--- config.mk ---
export PLATFORM = ihp-sg13g2
export DESIGN_NAME = multicycle_ctrl
export DESIGN_NICKNAME = d
export VERILOG_FILES = /design/src/rtl/mips_ctrl_pkg.sv /design/src/rtl/instr_class_dec.sv /design/src/rtl/multicycle_ctrl.sv
export SDC_FILE = /design/constraint.sdc
export NUM_CORES = 1
export LEC_CHECK = 0
export ABC_AREA = 1
export BUFFER_PORTS_ARGS = -buffer_cell sg13g2_buf_2
export CELL_PAD_IN_SITES_DETAIL_PLACEMENT = 0
export CELL_PAD_IN_SITES_GLOBAL_PLACEMENT = 1
export CORE_AREA = 25 25 88 91
export DETAILED_ROUTE_END_ITERATION = 7
export DIE_AREA = 0 0 113 116
export GPL_TIMING_DRIVEN = 0
export PLACE_DENSITY_LB_ADDON = 0.1
export SKIP_LAST_GASP = 1
export SYNTH_ARGS = -nofsm -noshare
export SYNTH_HDL_FRONTEND = slang
export SYNTH_SLANG_ARGS = --single-unit
--- constraint.sdc ---
create_clock -name clk -period 2.25 [get_ports clk]
set_input_delay 0.45 -clock clk [delete_from_list [all_inputs] [get_ports clk]]
set_output_delay 0.45 -clock clk [all_outputs]
set_load 0.03 [all_outputs]
--- src/rtl/mips_ctrl_pkg.sv ---
// Shared encodings for the multicycle MIPS control unit:
// opcodes, functs, FSM states, datapath select codes and instruction classes.
package mips_ctrl_pkg;

  localparam logic [5:0] OP_RTYPE = 6'b000000;
  localparam logic [5:0] OP_ORI   = 6'b001101;
  localparam logic [5:0] OP_LW    = 6'b100011;
  localparam logic [5:0] OP_SW    = 6'b101011;
  localparam logic [5:0] OP_BEQ   = 6'b000100;
  localparam logic [5:0] OP_LUI   = 6'b001111;
  localparam logic [5:0] OP_JAL   = 6'b000011;

  localparam logic [5:0] FN_ADDU = 6'b100001;
  localparam logic [5:0] FN_SUBU = 6'b100011;
  localparam logic [5:0] FN_JR   = 6'b001000;
  localparam logic [5:0] FN_NOP  = 6'b000000;

  typedef enum logic [2:0] {
    S_FETCH  = 3'd0,
    S_DECODE = 3'd1,
    S_EXEC   = 3'd2,
    S_MEM    = 3'd3,
    S_WB     = 3'd4
  } state_t;

  localparam logic [2:0] ALU_ADD = 3'd0;
  localparam logic [2:0] ALU_SUB = 3'd1;
  localparam logic [2:0] ALU_OR  = 3'd2;
  localparam logic [2:0] ALU_LUI = 3'd3;

  localparam logic [1:0] NPC_SEQ = 2'd0;
  localparam logic [1:0] NPC_BR  = 2'd1;
  localparam logic [1:0] NPC_J   = 2'd2;
  localparam logic [1:0] NPC_RS  = 2'd3;

  localparam logic [1:0] RD_RT = 2'd0;
  localparam logic [1:0] RD_RD = 2'd1;
  localparam logic [1:0] RD_RA = 2'd2;

  localparam logic [1:0] WD_ALU = 2'd0;
  localparam logic [1:0] WD_MEM = 2'd1;
  localparam logic [1:0] WD_PC4 = 2'd2;

  localparam int C_ADDU = 0;
  localparam int C_SUBU = 1;
  localparam int C_JR   = 2;
  localparam int C_NOP  = 3;
  localparam int C_ORI  = 4;
  localparam int C_LW   = 5;
  localparam int C_SW   = 6;
  localparam int C_BEQ  = 7;
  localparam int C_LUI  = 8;
  localparam int C_JAL  = 9;
  localparam int NCLS   = 10;

  typedef logic [NCLS-1:0] cls_t;

endpackage

--- src/rtl/instr_class_dec.sv ---
// Opcode/funct to one-hot instruction class.
// Encodings outside the supported set raise illegal with cls all zero.
import mips_ctrl_pkg::*;

module instr_class_dec (
  input  logic [5:0] opcode,
  input  logic [5:0] funct,
  output cls_t       cls,
  output logic       illegal
);

  always_comb begin
    cls     = '0;
    illegal = 1'b0;
    case (opcode)
      OP_RTYPE: begin
        case (funct)
          FN_ADDU: cls[C_ADDU] = 1'b1;
          FN_SUBU: cls[C_SUBU] = 1'b1;
          FN_JR:   cls[C_JR]   = 1'b1;
          FN_NOP:  cls[C_NOP]  = 1'b1;
          default: illegal     = 1'b1;
        endcase
      end
      OP_ORI:  cls[C_ORI] = 1'b1;
      OP_LW:   cls[C_LW]  = 1'b1;
      OP_SW:   cls[C_SW]  = 1'b1;
      OP_BEQ:  cls[C_BEQ] = 1'b1;
      OP_LUI:  cls[C_LUI] = 1'b1;
      OP_JAL:  cls[C_JAL] = 1'b1;
      default: illegal    = 1'b1;
    endcase
  end

endmodule

--- src/rtl/multicycle_ctrl.sv ---
// Multicycle MIPS control FSM: FETCH/DECODE/EXEC/MEM/WB sequencing.
// MULTICYCLE_CTRL_PERF_EN adds cycle_cnt/instr_cnt counters.
import mips_ctrl_pkg::*;

module multicycle_ctrl #(
  parameter int RA_IDX = 31,
  parameter int CNT_W  = 32
) (
  input  logic       clk,
  input  logic       reset,
  input  logic [5:0] opcode,
  input  logic [5:0] funct,
  input  logic       zero,
  input  logic       imem_ready,
  input  logic       dmem_ready,
  output logic       imem_req,
  output logic       dmem_req,
  output logic       dmem_we,
  output logic       ir_we,
  output logic       pc_we,
  output logic [1:0] npc_sel,
  output logic       rf_we,
  output logic [1:0] reg_dst,
  output logic [1:0] wd_sel,
  output logic       alu_src,
  output logic       ext_op,
  output logic [2:0] alu_op,
  output logic       instr_done,
  output logic       illegal,
  output logic [2:0] state
`ifdef MULTICYCLE_CTRL_PERF_EN
  ,
  output logic [CNT_W-1:0] cycle_cnt,
  output logic [CNT_W-1:0] instr_cnt
`endif
);

  if (RA_IDX < 0 || RA_IDX > 31) begin : g_ra_chk
    $error("RA_IDX must be a 5-bit register index");
  end
  if (CNT_W < 1) begin : g_cnt_chk
    $error("CNT_W must be at least 1");
  end

  state_t st, nx;
  cls_t   cls;
  logic   bad;

  instr_class_dec u_dec (
    .opcode  (opcode),
    .funct   (funct),
    .cls     (cls),
    .illegal (bad)
  );

  always_ff @(posedge clk or negedge reset) begin
    if (!reset) st <= S_FETCH;
    else        st <= nx;
  end

  assign state = st;

  // Reset gates every strobe so an aborted instruction leaves no trace.
  always_comb begin
    nx         = st;
    imem_req   = 1'b0;
    dmem_req   = 1'b0;
    dmem_we    = 1'b0;
    ir_we      = 1'b0;
    pc_we      = 1'b0;
    npc_sel    = NPC_SEQ;
    rf_we      = 1'b0;
    reg_dst    = RD_RT;
    wd_sel     = WD_ALU;
    alu_src    = 1'b0;
    ext_op     = 1'b0;
    alu_op     = ALU_ADD;
    instr_done = 1'b0;
    illegal    = 1'b0;
    if (reset) begin
      unique case (st)
        S_FETCH: begin
          imem_req = 1'b1;
          if (imem_ready) begin
            ir_we = 1'b1;
            pc_we = 1'b1;
            nx    = S_DECODE;
          end
        end
        S_DECODE: begin
          if (bad) begin
            illegal = 1'b1;
            nx      = S_FETCH;
          end else begin
            unique case (1'b1)
              cls[C_NOP]: begin
                instr_done = 1'b1;
                nx         = S_FETCH;
              end
              cls[C_JAL]: begin
                rf_we      = 1'b1;
                reg_dst    = RD_RA;
                wd_sel     = WD_PC4;
                pc_we      = 1'b1;
                npc_sel    = NPC_J;
                instr_done = 1'b1;
                nx         = S_FETCH;
              end
              default: nx = S_EXEC;
            endcase
          end
        end
        S_EXEC: begin
          unique case (1'b1)
            cls[C_ADDU], cls[C_SUBU]: begin
              alu_op = cls[C_SUBU] ? ALU_SUB : ALU_ADD;
              nx     = S_WB;
            end
            cls[C_ORI]: begin
              alu_src = 1'b1;
              alu_op  = ALU_OR;
              nx      = S_WB;
            end
            cls[C_LUI]: begin
              alu_src = 1'b1;
              alu_op  = ALU_LUI;
              nx      = S_WB;
            end
            cls[C_LW], cls[C_SW]: begin
              ext_op  = 1'b1;
              alu_src = 1'b1;
              nx      = S_MEM;
            end
            cls[C_BEQ]: begin
              alu_op     = ALU_SUB;
              pc_we      = zero;
              npc_sel    = NPC_BR;
              instr_done = 1'b1;
              nx         = S_FETCH;
            end
            cls[C_JR]: begin
              pc_we      = 1'b1;
              npc_sel    = NPC_RS;
              instr_done = 1'b1;
              nx         = S_FETCH;
            end
            default: nx = S_FETCH;
          endcase
        end
        S_MEM: begin
          dmem_req = 1'b1;
          dmem_we  = cls[C_SW];
          if (dmem_ready) begin
            instr_done = cls[C_SW];
            nx         = cls[C_SW] ? S_FETCH : S_WB;
          end
        end
        S_WB: begin
          rf_we      = 1'b1;
          reg_dst    = (cls[C_ADDU] | cls[C_SUBU]) ? RD_RD : RD_RT;
          wd_sel     = cls[C_LW] ? WD_MEM : WD_ALU;
          instr_done = 1'b1;
          nx         = S_FETCH;
        end
        default: nx = S_FETCH;
      endcase
    end
  end

`ifdef MULTICYCLE_CTRL_PERF_EN
  always_ff @(posedge clk or negedge reset) begin
    if (!reset) begin
      cycle_cnt <= '0;
      instr_cnt <= '0;
    end else begin
      cycle_cnt <= cycle_cnt + CNT_W'(1);
      instr_cnt <= instr_cnt + CNT_W'(instr_done);
    end
  end
`endif

endmodule
After elaboration in Yosys (flattened, before gate mapping)
Index checks and enable logic that the tools add are counted.

Output and inout port bits: 22. Register bits: 3. Word-level logic and storage cells: 95.

Reduce and logical (&&, ||, !) cells: 12. Bitwise logic cells: 1. Mux-type cells: 66. Equal/unequal tests: 15.

Operators with widths (number): $mux W1 (41); $eq A6 B6 Y1 const B (4); $eq A6 B4 Y1 const B (3); $mux W2 (8); $pmux W2 S2 (4); $logic_not A6 Y1 (2); $mux W3 (4); $pmux W3 S4 (1); $reduce_or A4 Y1 (3); $pmux W2 S4 (1); $reduce_or A2 Y1 (4); $eq A3 B2 Y1 const B (2); $eq A6 B2 Y1 const B (1); $eq A6 B3 Y1 const B (1); $pmux W1 S2 (3); $pmux W3 S2 (1); $reduce_or A6 Y1 (1); $mux W4 (1); $ne A2 B2 Y1 const B (2); $pmux W1 S4 (1); $eq A3 B1 Y1 const B (1); $eq A3 B3 Y1 const B (1); $logic_not A3 Y1 (1); $pmux W1 S3 (1); 2 further kinds (2).

Longest topological paths before layout
Gate-level depths: netlist (run 1).

Depth after elaboration: 8. Mapped depth: 10. Depth with buffers taken out: 10.

Cells and area by module
Synthesis (run 1) repeated with hierarchy kept, for this count alone.

Cell total of the unflattened synthesis: 126. Area, all modules: 1137.6 µm².

By module, submodules not included: multicycle_ctrl (cells each 83, instances 1, sequential area each 147.0 µm², area an instance 794.7 µm²); instr_class_dec (cells each 43, instances 1, sequential area each 0.0 µm², area an instance 342.9 µm²).

Worst setup path after synthesis (run 1)
No wires, ideal clock.

Path type: input-to-output. Start point: input opcode[4]. End point: output instr_done. Setup slack: 0.461 ns. Data required time: 1.800 ns. Arrival: 1.339 ns. Stages on the path: 7. Cells stage by stage: inv_1 > nand2_1 > nor3_2 > inv_1 > nor3_1 > a21oi_1 > nand3b_1.

Cells in the longest elaborated chain, start to end: 7. Elaborated cells between the ends (all ways): 21.

Ends and longest elaborated chain: start: declaration (RTL line multicycle_ctrl.sv:11) `input logic [5:0] opcode,`; parallel branches: the longest is 5 deep, another holds $eq A6 B4 Y1; $pmux W1 S4 * (RTL line multicycle_ctrl.sv:81) `unique case (st)`; $mux W1 * (RTL line multicycle_ctrl.sv:80) `if (reset) begin`; end: declaration (RTL line multicycle_ctrl.sv:28) `output logic instr_done,`.

Every way passes the cells marked *.

Worst setup path in the final report (run 1)
Start point: input opcode[0]. End point: output instr_done.

The elaborated chain is that of the path after synthesis.

==> summary.md, run 1 <==
| Metric | Value |
|---|---|
| VDD IR max | `405.9 uV` |
| # diodes | `0` |
| Die height | `116 um` |
| Register area share after synthesis | `0.1520` |
| Clock skew | `0.003156 ns` |
| RePlAce Congestion | `0.4998` |
| Final min period | `1.720 ns` |
| Slew Limit Fails | `0` |
| Most frequent cells after synthesis | `nor2_1, inv_1, nand2_1` |
| Fmax | `581.4 MHz` |
| Post-route setup TNS | `0 ns` |
| Port Buffer Count | `37` |
| Area grow syn2layout | `38.09%` |
| Core ar. | `0.004010 mm2` |
| DIE WIDTH | `113 um` |
| CTS Buf Count | `3` |
| Max reg flops | `3` |
| N_taps | `0` |
| Antenna viol nets, final | `0` |
| Worst-path clk slew | `0.03 ns` |
| Arr. time, crit path | `1.27 ns` |
| Most common cell in the synthesized netlist | `nor2_1` |
| Clock net sink count | `3` |
| Wirelength per Cell | `21.04 um` |
| Starting Density | `0.2412` |
| CTS tree | `built` |
| Worst setup SP type | `input pin` |
| Min-delay worst type | `reg -> reg` |
| Power Density | `263.2 mW/mm2` |
| Worst Max-Slew Pin Slew | `0.2733 ns` |
| Fin Hold WS | `0.3679 ns` |
| Total chip power | `351.4 uW` |
| DR DRC count | `0` |
| DR WL Metal3 | `1118 um` |
| Worst-path maximum fanout | `4` |
| Vias in the first global route | `766` |
| Final worst path period share | `0.7645` |
| Top cell type's share of synthesized area | `0.1520` |
| Max incr delay on CP | `0.17 ns` |
| Metal4 wire len | `10 um` |
| Mapped Cells | `104` |
| Setup Buffers After CTS | `0` |
| HPWL Detailed | `2748 um` |
| Syn_area_per_cell | `9.299 um2` |
| Final Setup Violations | `0` |
| Worst-path cell chain | `buf_2 -> nand2_2 -> nor3_2 -> inv_1 -> nor3_1 -> a21oi_1 -> nand3b_1 -> buf_2` |
| Crit Path Class | `in -> out` |
| CTS hold repair buffers | `0` |
| GR Util All Layers | `0.03358` |
| DRT iter0 DRCs | `26` |
| Slew Limit Headroom | `0.8910` |
| Post-synth top flop | `dfrbpq_1` |
| Core Rows | `17` |
| Initial antenna violation count | `0` |
| Max-cap violations | `0` |
| FF-to-FF path depth | `5` |
| Hold path depth | `2` |
| DR vias | `663` |
| Non-filler cells, final | `145` |
| Status | `complete, no violations` |
| Area leader, netlist | `dfrbpq_1` |
| First-pass GRT wire length | `4860 um` |
| Top Metal Used | `Metal4` |
| Wirelength, routed | `3051 um` |
| Post-Synthesis Net Count | `121` |
| Die footprint | `0.01311 mm2` |
| Placed cells | `141` |
| Root buffer cell | `buf_2` |
| Max-fanout violation count | `0` |
| Fin nets | `163` |
| Largest cells by area after synthesis | `dfrbpq_1, nor2_1, nand2_1` |
| Hold Fails Final Rpt | `0` |
| Slowest CP cell | `nor3_1` |
| PostCTS Resize Cnt | `0` |
| Final instance area | `0.001335 mm2` |
| Clk buf depth | `2` |
| Leakage | `0.1640 uW` |
| Netlist Area Pre-Place | `967.1 um2` |
| Yosys cell types | `24` |
| Drt pass-1 iters | `4` |
| Share of cells above drive strength 1 | `0.3586` |
| Largest net degree at the start of global routing | `7` |
| Area after DPL | `0.001303 mm2` |
| Worst EP required | `1.80 ns` |
| FF+latch count, synth | `3` |
| Metal2 Wirelength | `1922 um` |
| CTS H-tree depth | `1` |
| Most used cell, CP | `buf_2` |
| RSZ-0062 raised after global routing | `false` |
| Critical Path End Type | `output pin` |
| Io pins | `39` |
| Vias per cell | `4.572` |
| Skew-Pair Late Insertion Delay | `0.14 ns` |
| Yosys warns | `1` |
| Total congestion overflow | `0` |
-- layout make-up --
class,instances,area (um2)
Inverter,21,123.4
Sequential cell,3,147.0
Tie cell,1,7.258
Multi-Input combinational cell,77,675.0
Buffer,2,14.52
Timing Repair Buffer,37,335.7
Fill cell,322,2674
Clock buffer,3,27.22
Clock inverter,1,5.443
-- stage by stage --
stage,util,setup slack [ns]
after floorplan,-,0.4611
after global placement,0.3249,0.5010
after detailed placement,0.3249,0.5064
after CTS,0.3330,0.5024
after global routing,0.3330,0.3877
final,0.3330,0.5299
-- final timing paths --
| check | start | endpoint | slack [ns] |
|---|---|---|---|
| worst max-delay path | opcode[0] | instr_done | 0.53 |
| worst min-delay path | state[0] | state[0] | 0.37 |
| worst max register to register | state[0] | state[1] | 1.23 |
| worst min register to register | state[0] | state[0] | 0.37 |
| max in group asynchronous | reset | state[0] | 1.70 |
| min in group asynchronous | reset | state[2] | 0.52 |
-- cells by family after synthesis --
kind of cell / after synthesis / synth area share
other: 1 / 0.007505
AO/OA/AOI/OAI: 10 / 0.1050
AND/OR/NAND/NOR: 67 / 0.5929
flip-flops: 3 / 0.1520
buffers and inverters: 23 / 0.1426
-- metal layers --
metal	global-route usage	vias to the layer above
Metal1	-	402
Metal2	0.09318	257
Metal3	0.04591	4
Metal4	0	0
Metal5	0	-
-- worst max-delay path: cells and delay by family --
family	cells	cell delay (ns)
simple gates	4	0.42
compound gates	1	0.11
buf+inv	3	0.29
-- where the power goes --
group	internal (uW)	switching (uW)
Sequential	103	19.7
Clock	27.3	17.3
Combinational	67.8	116
-- layout by cell type, fill, tap and decap left out --
cell	synthesis	routed
buf_2	0	40
nor2_1	20	20
inv_1	18	19
nand2_1	16	16
nor3_1	7	7
nand3_1	6	6
a21oi_1	5	5
nor2_2	4	4
nand2b_1	3	3
nor2b_1	3	3
dfrbpq_1	3	3
nand2_2	2	2
nand3b_1	2	2
inv_2	2	2
o21ai_1	2	2
buf_1	2	2
nor3_2	1	1
inv_4	1	1
nor4_1	1	1
a21oi_2	1	1
a21o_1	1	1
and2_1	1	1
a22oi_1	1	1
nor2b_2	1	1
tielo	1	1
(Power assumes the default switching activity.)
==> run 2: changes to the inputs <==
--- a/config.mk
+++ b/config.mk
@@ -5,7 +5,7 @@
 export SDC_FILE = /design/constraint.sdc
 export NUM_CORES = 1
 export LEC_CHECK = 0
-export ABC_AREA = 1
+export ABC_AREA = 0
 export BUFFER_PORTS_ARGS = -buffer_cell sg13g2_buf_2
 export CELL_PAD_IN_SITES_DETAIL_PLACEMENT = 0
 export CELL_PAD_IN_SITES_GLOBAL_PLACEMENT = 1
==> constraint.sdc (replaced) <==
create_clock -name clk -period 1.7 [get_ports clk]
set_input_delay 0.34 -clock clk [delete_from_list [all_inputs] [get_ports clk]]
set_output_delay 0.34 -clock clk [all_outputs]
set_load 0.03 [all_outputs]
==> run 2 against run 1 <==
Net effect:
- non-clock buffer count up 14
- combinational power up 77%
- cell area rose by 14%
- first-iteration DRC count grew 81%
- via count rose by 18%
- clock power increased by 28%
- cell count decreased by 1.4%
- worst setup slack got worse by 0.47 ns
- highest routed layer unchanged
==> summary.md, run 2 <==
| Metric | Value |
|---|---|
| Yosys warns | `1 (unchanged)` |
| Vias per cell | `5.455 (+19%)` |
| Fmax | `611.3 MHz` |
| Core ar. | `0.004010 mm2 (unchanged)` |
| Final Setup Violations | `0 (unchanged)` |
| Wirelength, routed | `3518 um (+15%)` |
| Mapped Cells | `91 (-13%)` |
| Io pins | `39 (unchanged)` |
| Clk buf depth | `2 (unchanged)` |
| Slew Limit Headroom | `0.9055 (+0.01451)` |
| Clock share of power | `0.110 (-0.017)` |
| Comb pwr share | `0.624 (+0.101)` |
| Commonest cells after routing, fill and taps aside | `buf_2, nor2_1, buf_1` |
| DR DRC count | `0 (unchanged)` |
| Worst-path clk slew | `0.03 ns (about the same)` |
| # diodes | `0 (unchanged)` |
| Hold Fails Final Rpt | `0 (unchanged)` |
| Max incr delay on CP | `0.28 ns (+0.11 ns)` |
| Final instance area | `0.001524 mm2 (+14%)` |
| Crit Path Class | `in -> out` |
| Power Density | `341.5 mW/mm2 (+30%)` |
| Max-cap violations | `0 (unchanged)` |
| Slowest CP cell | `or4_2` |
| Drt pass-1 iters | `4 (unchanged)` |
| Die height | `116 um (unchanged)` |
| Worst-path maximum fanout | `4 (unchanged)` |
| Clock skew | `0.002245 ns (-0.0009111 ns)` |
| Wirelength per Cell | `24.60 um (+17%)` |
| Area grow syn2layout | `58.19%` |
| Worst-path cell chain | `buf_16 -> or4_2 -> or4_1 -> a21oi_1 -> a22oi_1 -> nand3_1 -> buf_2` |
| DIE WIDTH | `113 um (unchanged)` |
| Starting Density | `0.2403 (-0.0009050)` |
| Leakage | `0.1587 uW (-3.2%)` |
| Area after DPL | `0.001332 mm2 (+2.2%)` |
| Antenna viol nets, final | `0 (unchanged)` |
| HPWL Detailed | `2955 um (+7.5%)` |
| Fin nets | `161 (-1.2%)` |
| FF+latch count, synth | `3 (unchanged)` |
| Port Buffer Count | `37 (unchanged)` |
| Core Rows | `17 (unchanged)` |
| RePlAce Congestion | `0.5167 (+3.4%)` |
| CTS Buf Count | `3 (unchanged)` |
| Slew Limit Fails | `0 (unchanged)` |
| Max-fanout violation count | `0 (unchanged)` |
| Post-synth top flop | `dfrbpq_1` |
| Final Util | `0.3801 (+0.04706)` |
| Yosys cell types | `27 (+13%)` |
| Max reg flops | `3 (unchanged)` |
| RSZ-0062 raised after global routing | `true` |
| CTS H-tree depth | `1 (unchanged)` |
| Worst EP required | `1.36 ns (-0.44 ns)` |
| Root buffer cell | `buf_2` |
| Most common cell in the synthesized netlist | `nor2_1` |
| Top cell type's share of synthesized area | `0.1526 (+0.0005844)` |
| Most frequent cells after synthesis | `nor2_1, nand2_1, o21ai_1` |
| Initial antenna violation count | `0 (unchanged)` |
| Netlist Area Pre-Place | `963.4 um2 (-0.38%)` |
| Status | `complete, no violations` |
| VDD IR max | `1674 uV (+310%)` |
| CTS tree | `built` |
| Largest net degree at the start of global routing | `9 (+2)` |
| Post-Synthesis Net Count | `108 (-11%)` |
| DR vias | `780 (+18%)` |
| Post-route setup TNS | `0 ns (unchanged)` |
| Seq pwr share | `0.266 (-0.083)` |
| Final min period | `1.636 ns` |
| GR Util All Layers | `0.03483 (+0.001252)` |
| Worst Max-Slew Pin Slew | `0.2369 ns (-0.03638 ns)` |
| Total congestion overflow | `0 (unchanged)` |
| First-pass GRT wire length | `5011 um (+3.1%)` |
| Min-delay worst type | `reg -> reg` |
| Syn_area_per_cell | `10.59 um2 (+14%)` |
| Share of cells above drive strength 1 | `0.3566 (-0.001977)` |
| Area leader, netlist | `dfrbpq_1` |
| Final worst path period share | `0.9623` |
| Critical Path End Type | `output pin` |
| Vias in the first global route | `800 (+4.4%)` |
| Switching Fraction | `0.4270 (-0.008607)` |
| DRT iter0 DRCs | `47 (+81%)` |
| Cell-internal power | `298.1 uW (+50%)` |
| Largest cells by area after synthesis | `dfrbpq_1, nor2_1, o21ai_1` |
| Skew-Pair Late Insertion Delay | `0.13 ns (about the same)` |
| Commonest non-fill, non-tap cell in the layout | `buf_2` |
| Arr. time, crit path | `1.30 ns (+0.03 ns)` |
| N_taps | `0 (unchanged)` |
| Psw | `222.3 uW (+45%)` |
| CTS hold repair buffers | `0 (unchanged)` |
| Register area share after synthesis | `0.1526 (+0.0005844)` |
| Total chip power | `520.5 uW (+48%)` |
| Worst setup SP type | `input pin` |
| Clock net sink count | `3 (unchanged)` |
| Die footprint | `0.01311 mm2 (unchanged)` |
run 2: cell count changes in the layout (fill, tap and decap cells not counted), sizes merged, moves of 2 or more:
| cell | before | now |
|---|---|---|
| buf | 42 | 56 |
| a22oi | 1 | 3 |
| or4 | 0 | 3 |
| o21ai | 2 | 8 |
| or3 | 0 | 3 |
| nand2 | 18 | 9 |
| nor2 | 24 | 14 |
| inv | 22 | 5 |
| nor3 | 8 | 5 |
run 2: final cells by class:
class | count | area (um2)
fillers | 295 | 2486
tie cells | 1 | 7.258
inverters | 4 | 21.77
repair buffers | 48 | 499.0
plain buffers | 5 | 39.92
multi-input cells | 78 | 776.6
clock inverters | 1 | 5.443
clock buffers | 3 | 27.22
flip-flops and latches | 3 | 147.0
run 2: worst max-delay path: cells and delay by family:
kind | cells | cell delay, ns
buffers and inverters | 2 | 0.19
and+or+nand+nor | 3 | 0.54
AOI/OAI and AO/OA | 2 | 0.23
run 2: path summary, 6_finish.rpt:
| check | from | end | slack [ns] | cells past startpoint |
|---|---|---|---|---|
| worst max-delay path | opcode[1] | instr_done | 0.06 | 7 |
| worst min-delay path | state[2] | state[2] | 0.41 | 2 |
| worst max register to register | state[1] | state[1] | 0.56 | 7 |
| worst min register to register | state[2] | state[2] | 0.41 | 2 |
| max in group asynchronous | reset | state[0] | 1.24 | 1 |
| min in group asynchronous | reset | state[1] | 0.44 | 1 |
run 2: timing repair:
action	CTS	global route
endpoints found under the setup margin	1	4
gates resized for setup	0	14
gates cloned	0	0
pin swaps	1	7
endpoints found under the hold margin	0	0
setup buffers	1	7
run 2: cell families (layout without fill, tap and decap cells):
family / count (synthesis) / count (layout) / share of synthesized area
simple gates: 56 / 56 / 0.5406
compound gates: 21 / 21 / 0.2165
buf+inv: 9 / 61 / 0.06404
flops: 3 / 3 / 0.1526
other cells: 1 / 1 / 0.007534
mux: 1 / 1 / 0.01883
run 2: metal layers:
metal   share of wire  routed length, um  global-route usage  vias up
Metal2           0.52               1820             0.08087      351
Metal3           0.48               1695             0.06019        2
Metal1              -                  -                   -      427
Metal4        0.00057                  2                   0        0
Metal5              0                  0                   0        -
run 2: per-stage QoR:
step	setup WS (ns)	instances	hold slack, ns
floorplan	0.008153	91	0.4370
global placement	-0.009418	128	0.4493
finish	0.06414	143	0.4112
CTS	0.005630	136	0.4086
global route	-0.03944	143	0.4318
detailed placement	-0.007545	131	0.3990
run 2: power groups by stage:
stage | Clock [uW] | Sequential (uW) | Combinational, uW
6_report | 57.2 | 139 | 325
5_1_grt | 62.1 | 141 | 357
4_1_cts | 58.1 | 139 | 313
3_5_place_dp | 0 | 140 | 311
3_3_place_gp | 0 | 139 | 300
2_1_floorplan | 0 | 165 | 177
